--- src/rtl/utmi_pkg.sv ---
// Shared types and defaults for the UTMI transmit scheduler.
package utmi_pkg;

  localparam int unsigned BYTE_W         = 8;
  localparam int unsigned DEF_TURNAROUND = 8;
  localparam int unsigned DEF_IPG        = 4;

  typedef enum logic [1:0] {
    ST_IDLE = 2'd0,
    ST_SEND = 2'd1,
    ST_GAP  = 2'd2
  } state_t;

  // Bits needed to hold 0..max_val, never less than one.
  function automatic int unsigned cnt_w(input int unsigned max_val);
    return (max_val < 2) ? 1 : $clog2(max_val + 1);
  endfunction

endpackage

--- src/rtl/utmi_rr_pick.sv ---
// Combinational round-robin select: first requester at or after ptr_i, wrapping.
module utmi_rr_pick
  import utmi_pkg::*;
#(
  parameter int unsigned NUM_REQ = 4,
  parameter int unsigned PTR_W   = 2
) (
  input  logic [NUM_REQ-1:0] req_i,
  input  logic [PTR_W-1:0]   ptr_i,
  output logic [NUM_REQ-1:0] grant_o,
  output logic [PTR_W-1:0]   idx_o
);

  logic        found;
  int unsigned pos;

  always_comb begin
    grant_o = '0;
    idx_o   = '0;
    found   = 1'b0;
    pos     = 0;
    for (int unsigned k = 0; k < NUM_REQ; k++) begin
      pos = 32'(ptr_i) + k;
      if (pos >= NUM_REQ) begin
        pos = pos - NUM_REQ;
      end
      if (!found && req_i[PTR_W'(pos)]) begin
        found                  = 1'b1;
        grant_o[PTR_W'(pos)]   = 1'b1;
        idx_o                  = PTR_W'(pos);
      end
    end
  end

endmodule

--- src/rtl/utmi_tx_sched.sv ---
// Round-robin owner of the UTMI TX path with RX turnaround and inter-packet gap.
// Define UTMI_TX_WDOG_EN to abort packets that reach MAX_LEN bytes without a last byte.
module utmi_tx_sched
  import utmi_pkg::*;
#(
  parameter int unsigned NUM_REQ    = 4,
  parameter int unsigned TURNAROUND = DEF_TURNAROUND,
  parameter int unsigned IPG        = DEF_IPG,
  parameter int unsigned MAX_LEN    = 64
) (
  input  logic                      clk,
  input  logic                      rst,
  input  logic [NUM_REQ-1:0]        req_valid_i,
  input  logic [BYTE_W*NUM_REQ-1:0] req_data_i,
  input  logic [NUM_REQ-1:0]        req_last_i,
  output logic [NUM_REQ-1:0]        req_ready_o,
  output logic                      tx_valid_o,
  output logic [BYTE_W-1:0]         tx_data_o,
  input  logic                      tx_ready_i,
  input  logic                      rx_active_i,
  output logic [NUM_REQ-1:0]        grant_o,
  output logic                      busy_o,
  output logic                      pkt_done_o,
  output logic                      tx_abort_o
);

  localparam int unsigned PTR_W  = cnt_w(NUM_REQ - 1);
  localparam int unsigned TURN_W = cnt_w(TURNAROUND);
  localparam int unsigned GAP_W  = cnt_w(IPG);

  state_t              state_q;
  logic [PTR_W-1:0]    ptr_q;
  logic [PTR_W-1:0]    ptr_d;
  logic [PTR_W-1:0]    gidx_q;
  logic [NUM_REQ-1:0]  grant_q;
  logic [TURN_W-1:0]   turn_q;
  logic [TURN_W-1:0]   turn_d;
  logic [GAP_W-1:0]    gap_q;

  logic [NUM_REQ-1:0]  pick_grant;
  logic [PTR_W-1:0]    pick_idx;
  logic [BYTE_W-1:0]   req_byte [NUM_REQ];

  logic sending;
  logic g_valid;
  logic g_last;
  logic accept;
  logic underrun;
  logic wdog_trip;
  logic pkt_end;
  logic grant_ok;
  logic gap_last;

  for (genvar i = 0; i < NUM_REQ; i++) begin : g_unpack
    assign req_byte[i] = req_data_i[i*BYTE_W +: BYTE_W];
  end

  utmi_rr_pick #(
    .NUM_REQ (NUM_REQ),
    .PTR_W   (PTR_W)
  ) u_pick (
    .req_i   (req_valid_i),
    .ptr_i   (ptr_q),
    .grant_o (pick_grant),
    .idx_o   (pick_idx)
  );

  // The granted source is passed straight through so its handshake sees TX_READY directly.
  assign sending     = (state_q == ST_SEND);
  assign g_valid     = req_valid_i[gidx_q];
  assign g_last      = req_last_i[gidx_q];
  assign tx_valid_o  = sending & g_valid;
  assign tx_data_o   = tx_valid_o ? req_byte[gidx_q] : '0;
  assign req_ready_o = (sending & tx_ready_i) ? grant_q : '0;
  assign accept      = tx_valid_o & tx_ready_i;
  assign underrun    = sending & tx_ready_i & ~g_valid;
  assign pkt_done_o  = accept & g_last;
  assign tx_abort_o  = underrun | wdog_trip;
  assign pkt_end     = pkt_done_o | tx_abort_o;
  assign grant_o     = grant_q;
  assign busy_o      = (state_q != ST_IDLE);

  assign grant_ok = ~rx_active_i & (turn_q == '0) & (|req_valid_i);
  assign gap_last = (32'(gap_q) + 32'd1 >= IPG);
  assign ptr_d    = (gidx_q == PTR_W'(NUM_REQ - 1)) ? '0 : gidx_q + PTR_W'(1);

  always_comb begin
    turn_d = turn_q;
    if (rx_active_i) begin
      turn_d = TURN_W'(TURNAROUND);
    end else if (turn_q != '0) begin
      turn_d = turn_q - TURN_W'(1);
    end
  end

`ifdef UTMI_TX_WDOG_EN
  localparam int unsigned LEN_W = cnt_w(MAX_LEN);

  logic [LEN_W-1:0] byte_q;

  assign wdog_trip = accept & ~g_last & (32'(byte_q) + 32'd1 >= MAX_LEN);

  always_ff @(posedge clk) begin
    if (rst) begin
      byte_q <= '0;
    end else if (!sending) begin
      byte_q <= '0;
    end else if (accept) begin
      byte_q <= byte_q + LEN_W'(1);
    end
  end
`else
  assign wdog_trip = 1'b0;

  // MAX_LEN has no effect without the watchdog.
  if (MAX_LEN == 0) begin : g_no_len_limit
  end
`endif

  always_ff @(posedge clk) begin
    if (rst) begin
      state_q <= ST_IDLE;
      ptr_q   <= '0;
      gidx_q  <= '0;
      grant_q <= '0;
      turn_q  <= '0;
      gap_q   <= '0;
    end else begin
      turn_q <= turn_d;
      case (state_q)
        ST_IDLE: begin
          if (grant_ok) begin
            grant_q <= pick_grant;
            gidx_q  <= pick_idx;
            state_q <= ST_SEND;
          end
        end
        ST_SEND: begin
          if (pkt_end) begin
            grant_q <= '0;
            ptr_q   <= ptr_d;
            gap_q   <= '0;
            state_q <= (IPG == 0) ? ST_IDLE : ST_GAP;
          end
        end
        ST_GAP: begin
          if (gap_last) begin
            gap_q   <= '0;
            state_q <= ST_IDLE;
          end else begin
            gap_q <= gap_q + GAP_W'(1);
          end
        end
        default: state_q <= ST_IDLE;
      endcase
    end
  end

endmodule
--- config.mk ---
export PLATFORM = ihp-sg13g2
export DESIGN_NAME = utmi_tx_sched
export DESIGN_NICKNAME = d
export VERILOG_FILES = /design/src/rtl/utmi_pkg.sv /design/src/rtl/utmi_rr_pick.sv /design/src/rtl/utmi_tx_sched.sv
export SDC_FILE = /design/constraint.sdc
export NUM_CORES = 1
export LEC_CHECK = 0
export BUFFER_PORTS_ARGS = -buffer_cell sg13g2_buf_2
export CORE_AREA = 22 22 118 121
export CTS_CLUSTER_SIZE = 7
export DETAILED_ROUTE_END_ITERATION = 8
export DIE_AREA = 0 0 140 143
export PLACE_DENSITY = 0.54
export SLEW_MARGIN = 10
export SYNTH_ARGS = -nofsm -noshare
export SYNTH_HDL_FRONTEND = slang
export SYNTH_SLANG_ARGS = --single-unit
--- constraint.sdc ---
create_clock -name clk -period 3 [get_ports clk]
set_clock_uncertainty 0.2 [all_clocks]
set_input_delay 0.6 -clock clk [delete_from_list [all_inputs] [get_ports clk]]
set_output_delay 0.6 -clock clk [all_outputs]
set_load 0.005 [all_outputs]
==> impl_results.md, run 1 <==
* Psw at 97.6 uW
* # port buffers at 63
* Worst-margin pin slew at 0.392 ns
* Most common cell after layout, fill and taps aside: buf_2
* Seq cells post-synth at 16
* Setup bufs post-CTS at 0
* Power Density at ~180 nW/um2
* GR Util Metal4 at 0%
* Sw Ratio at 18.9%
* # setup viols final at 0
* GP Congestion at just over 0.5
* Setup tns final at 0 ns
* Antenna viol nets, final at 0
* Post-layout nets at 263
* Gate Count Post-Synth at 136
* Largest area contributor in the netlist: dfrbpq_1
* Comb power frac at 19.6%
* Final WL at 5800 um
* Total GRT Usage at 4.05%
* Row cnt at 26
* Gr ovfl total at 0
* Critical path's top delay family: buffers and inverters
* Commonest cells after routing, fill and taps aside: 63 x buf_2, 16 x dfrbpq_1, 16 x tiehi, 15 x a21oi_1
* Slack of the worst reg-to-reg path at 1.41 ns
* Max-cap viol count at 0
* Clock period minus worst slack at 2.12 ns
* CTS Root Cell: buf_4
* Worst setup SP type: primary input
* CTS max path bufs at 2
* Wire length per cell at 26.7 um
* Fraction of layout cells with a size suffix above 1 at 32.7%
* Global-route wire length before repair at 8720 um
* Clock insertion delay at the later pin of the skew report at about 0.18 ns
* Area contributors post-synth: dfrbpq_1 35%, mux4_1 17%, a21oi_1 6.1%, nor2b_1 4.1%, nand3_1 3.7%
* Hold-fix buffers at CTS at 0
* Drt first pass iters at 4
* Htree depth at 2
* Final Max Tran Viols at 0
* Path depth of the worst reg2reg path at 6
* Initial drt markers at slightly below 50
* Leakage power at 0.414 uW
* Final design area excluding fillers at 2920 um2
* Initial core utilization at 23.7%
* Bufs and invs on worst path at 3
* Fmax at ~470 MHz
* Metal3 Track Usage GR at about 4.8%
* Worst Setup EP: tx_data_o[6]
* Die area at 20,000 um2
* Synthesis Warnings at 1
* Critical path class: primary input to primary output
* Crit-path cells: buf_2 -> mux4_1 -> nand2_1 -> buf_1 -> nor2b_1 -> buf_2
* RSZ-0062 raised after global routing: no
* Slew margin rel. at 84.4%
* Mapped Area at 2220 um2
* Via density at 5.49
* Synth top area share at 35.2%
* Max-fanout violation count at 0
* Initial antenna violation count at 0
* Vias in the first global route at 1,278
* Worst endpoint required time at 2.20 ns
* Fin crit share at 70.6%
* Core box area at 9390 um2
* Synth unique cells at 30
* Via Count at 1,191
* # resized after CTS at 0
* Worst-path clk slew at 0.03 ns
* Critical path depth at 6
* Clock power frac at 21.0%
* Die Width at 140 um
* Maximum vdd drop at 0.000740 V
* Crit Path Max Fanout at 8
* Worst setup startpoint: req_valid_i[3]
* Pin count of the biggest net entering global routing at 9
* Sequential fraction of the synthesis area at 35.2%
* DR DRC count at 0
* Ant diodes at 0
* Hold WC Path Type: flip-flop to flip-flop
* Post-DP HPWL at 4910 um
* Critical path arrival at approximately 1.3 ns
* Routing usage on Metal2 at 12.5%
* Delay of the slowest cell on the worst path at 0.21 ns
* Die Ht at 143 um
* Mean Syn Cell Area at about 16 um2
* CP endpoint kind: primary output
* TritonCTS clock tree: built
* Reg2Reg Capture Point: ptr_q[0]
* Sink Count at 16
* RR Startpoint: gidx_q[0]
* Status: completed
* Area delta synth->final at 31.4%
* Final hold vios at 0
* CP most frequent cell: buf_2
* Internal power at 419 uW
* CP max-delay cell: mux4_1
* Busiest grt layer: Metal2
* CTS Buf Count at 5
* TAP cells at 0
* Placed instance area at 2850 um2
* Ports at between 60 and 70
* Seq pwr share at 59.4%
==> layout make-up <==
class,count,area [um2]
Fill cell,648,6460
Tie cell,16,116
Clock buffer,5,72.6
Inverter,9,49.0
Sequential cell,16,784
Multi-Input combinational cell,100,1270
Timing Repair Buffer,71,630
==> power by group through the flow <==
stage          Clock (uW)  Sequential [uW]  Combinational (uW)
2_1_floorplan           0              308                66.3
3_3_place_gp            0              310                 101
3_5_place_dp            0              310                 102
4_1_cts               114              307                 102
5_1_grt               124              308                 111
6_report              109              307                 101
==> metrics by stage <==
stage	hold WS, ns	utilization (%)	std cells	total power [uW]	setup WS, ns
2_1_floorplan	0.0416	-	151	374	1.08
6_report	0.0657	31.1	217	517	0.882
3_5_place_dp	0.0592	30.4	212	412	0.879
5_1_grt	0.0845	31.1	217	543	0.779
4_1_cts	0.0699	31.1	217	523	0.871
3_3_place_gp	0.0554	30.4	212	411	0.925
==> how the worst min path moves through the flow <==
| stage | slack, ns | from | endpoint | cells past startpoint |
|---|---|---|---|---|
| floorplan | 0.04 | turn_q[0] | turn_q[0] | 1 |
| global placement | 0.06 | turn_q[0] | turn_q[0] | 1 |
| detailed placement | 0.06 | turn_q[0] | turn_q[0] | 1 |
| CTS | 0.07 | turn_q[0] | turn_q[0] | 1 |
| global route | 0.08 | turn_q[0] | turn_q[0] | 1 |
| finish | 0.07 | turn_q[0] | turn_q[0] | 1 |
==> registers in the layout, indices dropped and copies added, names as in the netlist <==
register	flops
grant_o	4
ptr_q	2
turn_q	4
gidx_q	2
state_q	2
gap_q	2
==> kinds of logic after synthesis <==
kind of cell	after synthesis	share of synthesized area, %
compound gates	30	13.7
flops	16	35.2
simple gates	56	23.4
xor+xnor	2	1.31
other cells	1	0.326
mux	12	18.8
buf+inv	19	7.26
==> synth_stat cells <==
cell,count
dfrbpq_1,16
a21oi_1,15
mux4_1,10
nor2b_1,10
inv_1,9
nand3_1,9
nand2_1,7
nor2_1,7
o21ai_1,7
and2_1,6
buf_4,5
or2_1,4
buf_1,3
nand2b_1,3
or3_1,3
a21o_1,2
a21oi_2,2
a221oi_1,2
a22oi_1,2
buf_2,2
mux2_1,2
nor3_1,2
and3_1,1
nand3b_1,1
nor4_1,1
nor4_2,1
or4_1,1
tiehi,1
xnor2_1,1
xor2_1,1
==> metal layers <==
layer,vias to the layer above,wire [um]
Metal4,0,78
Metal5,-,0
Metal1,652,-
Metal2,527,3810
Metal3,12,1910
No activity file was read; power rests on OpenSTA's default activity.
==> run 2: changes to the inputs <==
Settings changed: ABC_AREA set to 1, CORE_AREA 22 22 118 121 to 22 22 127 130, DIE_AREA 0 0 140 143 to 0 0 149 152.
Clock period 3 ns to 1.8 ns, I/O delays scaled along.
==> run 2 against run 1 <==
  * Power up 110%
  * Highest routed layer unchanged
  * Sequential share of layout area decreased by 4.0 points
  * Largest cell class unchanged
  * Critical path depth grew 3
  * Hold slack better by 0.037 ns
==> impl_results.md, run 2 <==
* CP max-delay cell: buf_2
* CTS Buf Count at 5 (unchanged)
* Synth unique cells at 26 (-13%)
* Critical path's top delay family: buffers and inverters
* Hold WC Path Type: flip-flop to flip-flop
* Initial antenna violation count at 0 (unchanged)
* Synth top area share at 29.1% (-6.1 points)
* TritonCTS clock tree: built
* Critical path arrival at 1.11 ns (-0.21 ns)
* Fmax at about 600 MHz
* Crit-path cells: buf_2 -> inv_1 -> a21oi_1 -> o21ai_1 -> nand2_1 -> nand2_1 -> buf_2 -> a21oi_1 -> buf_2
* Initial drt markers at 84 (+71%)
* Clock period minus worst slack at 1.67 ns
* Fin crit share at a little over 90%
* CP most frequent cell: buf_2
* Ant diodes at 0 (unchanged)
* Synthesis Warnings at 1 (unchanged)
* Comb power frac at 31.9% (+12 points)
* Final Max Tran Viols at 0 (unchanged)
* Max-cap viol count at 0 (unchanged)
* Min setup slack post-route at 0.127 ns (-0.755 ns)
* Fraction of layout cells with a size suffix above 1 at 27.2% (-5.5 points)
* Hold WS at 0.102 ns (+0.0366 ns)
* Seq cells post-synth at 16 (unchanged)
* Status: completed
* Die area at 22,600 um2 (+13%)
* Vias in the first global route at 1,770 (+38%)
* Internal power at 769 uW (+83%)
* Worst-path clk slew at 0.03 ns (about the same)
* Mean Syn Cell Area at 11.4 um2 (-30%)
* Area delta synth->final at 28.3%
* Final design utilization at 31.1% (about the same)
* Drt first pass iters at 4 (unchanged)
* Seq pwr share at 51.1% (-8.3 points)
* Gate Count Post-Synth at 236 (+74%)
* Initial core utilization at 24.3% (+0.58 points)
* TAP cells at 0 (unchanged)
* Post-Place Worst Slack at 0.115 ns (-0.764 ns)
* Bufs and invs on worst path at 4 (+1)
* FILL cells at 801 (+24%)
* Top-count cell post-synth: nand2_1
* Psw at 298 uW (+210%)
* Crit Path Max Fanout at 6 (-2)
* Gr ovfl total at 0 (unchanged)
* Mapped Area at 2690 um2 (+21%)
* Ports at 64 (unchanged)
* # port buffers at 63 (unchanged)
* Leakage power at 0.481 uW (+16%)
* Sw Ratio at 28.0% (+9.1 points)
* Post-DP HPWL at 6010 um (+22%)
* RSZ-0062 raised after global routing: yes
* Power Density at 309 nW/um2 (+75%)
* Clock power frac at 17.0% (-4.0 points)
* Most common cell after layout, fill and taps aside: buf_2
* Final hold vios at 0 (unchanged)
* Largest area contributor in the netlist: dfrbpq_1
* Area contributors post-synth: dfrbpq_1 29%, a21oi_1 12%, nand2_1 11%, nand3_1 8.1%, o21ai_1 6.7%
* Worst endpoint required time at 1.24 ns (-0.96 ns)
* Clock insertion delay at the later pin of the skew report at 0.18 ns (about the same)
* Core box area at 11,100 um2 (+18%)
* Die Width at 149 um (+6.4%)
* Total GRT Usage at 4.14% (+0.092 points)
* Sink Count at 16 (unchanged)
* Die Ht at 152 um (+6.3%)
* Post-layout nets at 373 (+42%)
* Final WL at 6910 um (+19%)
* Setup bufs post-CTS at 0 (unchanged)
* GP Congestion at 0.588 (+16%)
* Htree depth at 2 (unchanged)
* Commonest cells after routing, fill and taps aside: 64 x buf_2, 39 x nand2_1, 35 x a21oi_1, 25 x inv_1, 24 x nand3_1
* Sequential fraction of the synthesis area at 29.1% (-6.1 points)
* Pin count of the biggest net entering global routing at 9 (unchanged)
* Max-fanout violation count at 0 (unchanged)
* Setup tns final at 0 ns (unchanged)
* Slew margin rel. at 92.7% (+8.4 points)
* CTS Root Cell: buf_4
* CTS max path bufs at 2 (unchanged)
* Critical path class: primary input to primary output
* Top FF cell, synth: dfrbpq_1
* CP endpoint kind: primary output
* Global-route wire length before repair at 10,600 um (+22%)
* DR DRC count at 0 (unchanged)
* Row cnt at 28 (+7.7%)
* Antenna viol nets, final at 0 (unchanged)
* Worst setup SP type: primary input
* Wire length per cell at 21.1 um (-21%)
* Delay of the slowest cell on the worst path at 0.13 ns (-0.08 ns)
* Via density at 5.24 (-4.4%)
* # setup viols final at 0 (unchanged)
* Maximum vdd drop at 0.00255 V (+250%)
* Via Count at 1,715 (+44%)
* Worst-margin pin slew at 0.183 ns (-0.210 ns)
* Post-synth top cells: 39 x nand2_1, 35 x a21oi_1, 26 x inv_1
run 2: power groups by stage:
stage                     combinational [uW]  sequential (uW)  clock (uW)
final                                    340              545         182
after global routing                     386              549         202
after CTS                                341              545         187
after detailed placement                 339              550           0
after global placement                   339              549           0
after floorplan                          242              542           0
run 2: metrics by stage:
stage / cell area, um2 / cells / power, uW
finish: 3450 / 327 / 1070
global placement: 3370 / 322 / 889
CTS: 3450 / 327 / 1070
floorplan: 2800 / 251 / 784
global route: 3450 / 327 / 1140
detailed placement: 3370 / 322 / 889
run 2: path summary, 6_finish.rpt:
| path | start | to | slack [ns] | cells after the start |
|---|---|---|---|---|
| hold / removal | turn_q[0] | turn_q[0] | 0.10 | 1 |
| hold reg to reg | turn_q[0] | turn_q[0] | 0.10 | 1 |
| setup / recovery | req_valid_i[2] | tx_data_o[7] | 0.13 | 9 |
| setup reg to reg | ptr_q[0] | grant_o[1] | 0.27 | 8 |
run 2: timing repair:
action / 4_1_cts / 5_1_grt
pin swaps: 0 / 0
gates resized for setup: 1 / 1
endpoints found under the setup margin: 1 / 8
hold buffers: 0 / 0
hold endpoints to repair: 0 / 0
run 2: cell type report:
cell class	count	area, um2	area share, %
repair buffers	80	697	20.2
clock buffers	5	72.6	2.10
multi-input cells	180	1600	46.3
flip-flops and latches	16	786	22.8
tie cells	16	116	3.37
inverters	30	180	5.21
run 2: cell families (layout without fill, tap and decap cells):
| kind of cell | Yosys count | in the layout | share of synthesized area [%] |
|---|---|---|---|
| and+or+nand+nor | 121 | 121 | 38.8 |
| AOI/OAI and AO/OA | 56 | 56 | 19.0 |
| buffers and inverters | 39 | 115 | 11.1 |
| DFF | 16 | 16 | 29.1 |
| xor gates and xnor gates | 3 | 3 | 1.62 |
| other | 1 | 16 | 0.270 |
run 2: routing by layer:
metal | GRT usage, % | wire length, um | vias up
Metal2 | 8.61 | 3090 | 760
Metal4 | 0 | 23 | 0
Metal1 | - | - | 945
Metal3 | 7.97 | 3800 | 10
Metal5 | 0 | 0 | -
==> run 3: changes to the inputs <==
Settings changed: CORE_AREA 22 22 127 130 to 35 35 140 143, DIE_AREA 0 0 149 152 to 0 0 175 178, RECOVER_POWER set to 100.
==> run 3 against run 2 <==
  * Hold slack worse by 0.0034 ns
  * Cell area is 1.8% lower
  * Count of clock-buffer cells in the layout is the same
  * Global-route usage decreased by 0.82 points
  * Sequential cell count is the same
  * Critical path depth fell by 2
  * Non-clock buffer count shrank 3
  * Core utilization grew 0.56 points
  * First-iteration DRC count shrank 58%
  * Highest routed layer unchanged
  * Critical endpoint is now tx_data_o[5]
==> impl_results.md, run 3 (synthesized netlist as in run 2, its figures left out) <==
* Fmax at 604 MHz (+1.1%)
* Row cnt at 27 (-3.6%)
* Leakage power at 0.457 uW (-5.0%)
* Slew margin rel. at 93.0% (+0.33 points)
* Worst endpoint required time at 1.24 ns (about the same)
* CP endpoint kind: primary output
* Via Count at 1,734 (+1.1%)
* Critical path's top delay family: buffers and inverters
* Bufs and invs on worst path at 4 (unchanged)
* Gr ovfl total at 0 (unchanged)
* TritonCTS clock tree: built
* Ports at 64 (unchanged)
* Final design utilization at 31.7% (+0.56 points)
* Die Ht at 178 um (+17%)
* FF/Latch Area at 787 um2 (+0.23%)
* Via density at 5.35 (+2.0%)
* Hold-fix buffers at CTS at 0 (unchanged)
* Setup tns final at 0 ns (unchanged)
* Sink Count at 16 (unchanged)
* Fin crit share at 91.9% (-1.0 points)
* Min-delay src: turn_q[0]
* Final hold vios at 0 (unchanged)
* Drt first pass iters at 4 (unchanged)
* Initial drt markers at 35 (-58%)
* Commonest cells after routing, fill and taps aside: 51 x buf_2, 42 x nand2_1, 35 x a21oi_1, 28 x inv_1, 26 x buf_1
* Initial antenna violation count at 0 (unchanged)
* Crit-path cells: inv_1 -> buf_1 -> buf_2 -> a21oi_1 -> o21ai_1 -> a21oi_1 -> buf_2
* Worst setup startpoint: gidx_q[0]
* TAP cells at 0 (unchanged)
* Most common cell after layout, fill and taps aside: buf_2
* Top sig layer: Metal4
* Die area at 31,200 um2 (+38%)
* RSZ-0062 raised after global routing: no
* Post-DP HPWL at 6890 um (+15%)
* Crit Path Max Fanout at 8 (+2)
* Maximum vdd drop at 0.00288 V (+13%)
* Hold WC Path Type: flip-flop to flip-flop
* Antenna viol nets, final at 0 (unchanged)
* Wire length on Metal2 at 3360 um (+8.6%)
* Multi-input logic area at 1580 um2 (-0.91%)
* Post-layout nets at 370 (-0.80%)
* Clock insertion delay at the later pin of the skew report at 0.18 ns (about the same)
* Die Width at 175 um (+17%)
* Wire length per cell at 24.6 um (+16%)
* CTS Root Cell: buf_4
* Final Max Tran Viols at 0 (unchanged)
* DR DRC count at 0 (unchanged)
* Max-fanout violation count at 0 (unchanged)
* # port buffers at 63 (unchanged)
* Initial core utilization at 25.2% (+0.90 points)
* Total GRT Usage at 3.33% (-0.82 points)
* Worst-margin pin slew at 0.175 ns (-0.00818 ns)
* Worst setup SP type: flip-flop
* Metal3 Wirelength at 4590 um (+21%)
* Vias in the first global route at 1,765 (-0.28%)
* Delay of the slowest cell on the worst path at 0.22 ns (+0.09 ns)
* Max-cap viol count at 0 (unchanged)
* Htree depth at 2 (unchanged)
* CTS max path bufs at 2 (unchanged)
* GP Congestion at 0.580 (-1.5%)
* CP max-delay cell: dfrbpq_2
* Core box area at 10,700 um2 (-3.6%)
* CTS Buf Count at 5 (unchanged)
* # setup viols final at 0 (unchanged)
* Critical path class: flip-flop to primary output
* Global-route wire length before repair at 11,600 um (+8.8%)
* Status: completed
* Area delta synth->final at 25.9%
* Pin count of the biggest net entering global routing at 9 (unchanged)
* Power Density at 314 nW/um2 (+1.4%)
* FILL cells at 793 (-1.0%)
* Critical path arrival at 1.09 ns (-0.02 ns)
* RR Startpoint: ptr_q[0]
* Ant diodes at 0 (unchanged)
* Clock period minus worst slack at 1.65 ns (-0.0189 ns)
* Worst-path clk slew at 0.04 ns (about the same)
* Fraction of layout cells with a size suffix above 1 at 21.6% (-5.6 points)
* Metal4 WL at 19 um (-17%)
* Final WL at 7970 um (+15%)
## run 3: cell count changes in the layout (fill, tap and decap cells not counted), sizes merged
cell  before  now
buf       85   82
## run 3: stage by stage
step | setup WS [ns] | hold slack, ns | cell area (um2) | cells | power [uW]
4_1_cts | 0.0262 | 0.105 | 3420 | 324 | 1080
3_5_place_dp | 0.0887 | 0.0910 | 3350 | 319 | 890
3_3_place_gp | 0.125 | 0.0913 | 3350 | 319 | 889
5_1_grt | 0.00801 | 0.121 | 3390 | 324 | 1130
2_1_floorplan | 0.400 | 0.0716 | 2800 | 251 | 784
6_report | 0.145 | 0.0989 | 3390 | 324 | 1060
## run 3: report_power, final
part	total [uW]	internal, uW	switching [uW]
registers	546	525	21.2
logic	333	136	197
clock network	184	102	82.1
total	1060	762	300
## run 3: path summary, 6_finish.rpt
| kind | to | slack [ns] | cells after the start |
|---|---|---|---|
| max reg2reg | grant_o[1] | 0.21 | 9 |
| min reg2reg | turn_q[0] | 0.1 | 1 |
| max | tx_data_o[5] | 0.15 | 7 |
| min | turn_q[0] | 0.1 | 1 |
## run 3: routing by layer
metal,up-vias,GRT usage [%]
Metal5,-,0
Metal1,935,-
Metal3,8,6.93
Metal2,791,6.24
Metal4,0,0
## run 3: timing repair
action                                  in CTS  in global routing
gates resized for setup                      0                  7
setup buffers                                0                  0
endpoints found under the setup margin       0                 10
## run 3: final cells by class
cell class                      count  area share [%]
Timing Repair Buffer               77            19.2
Sequential cell                    16            23.3
Multi-Input combinational cell    180            46.8
Clock buffer                        5            2.14
Inverter                           30            5.14
Tie cell                           16            3.43
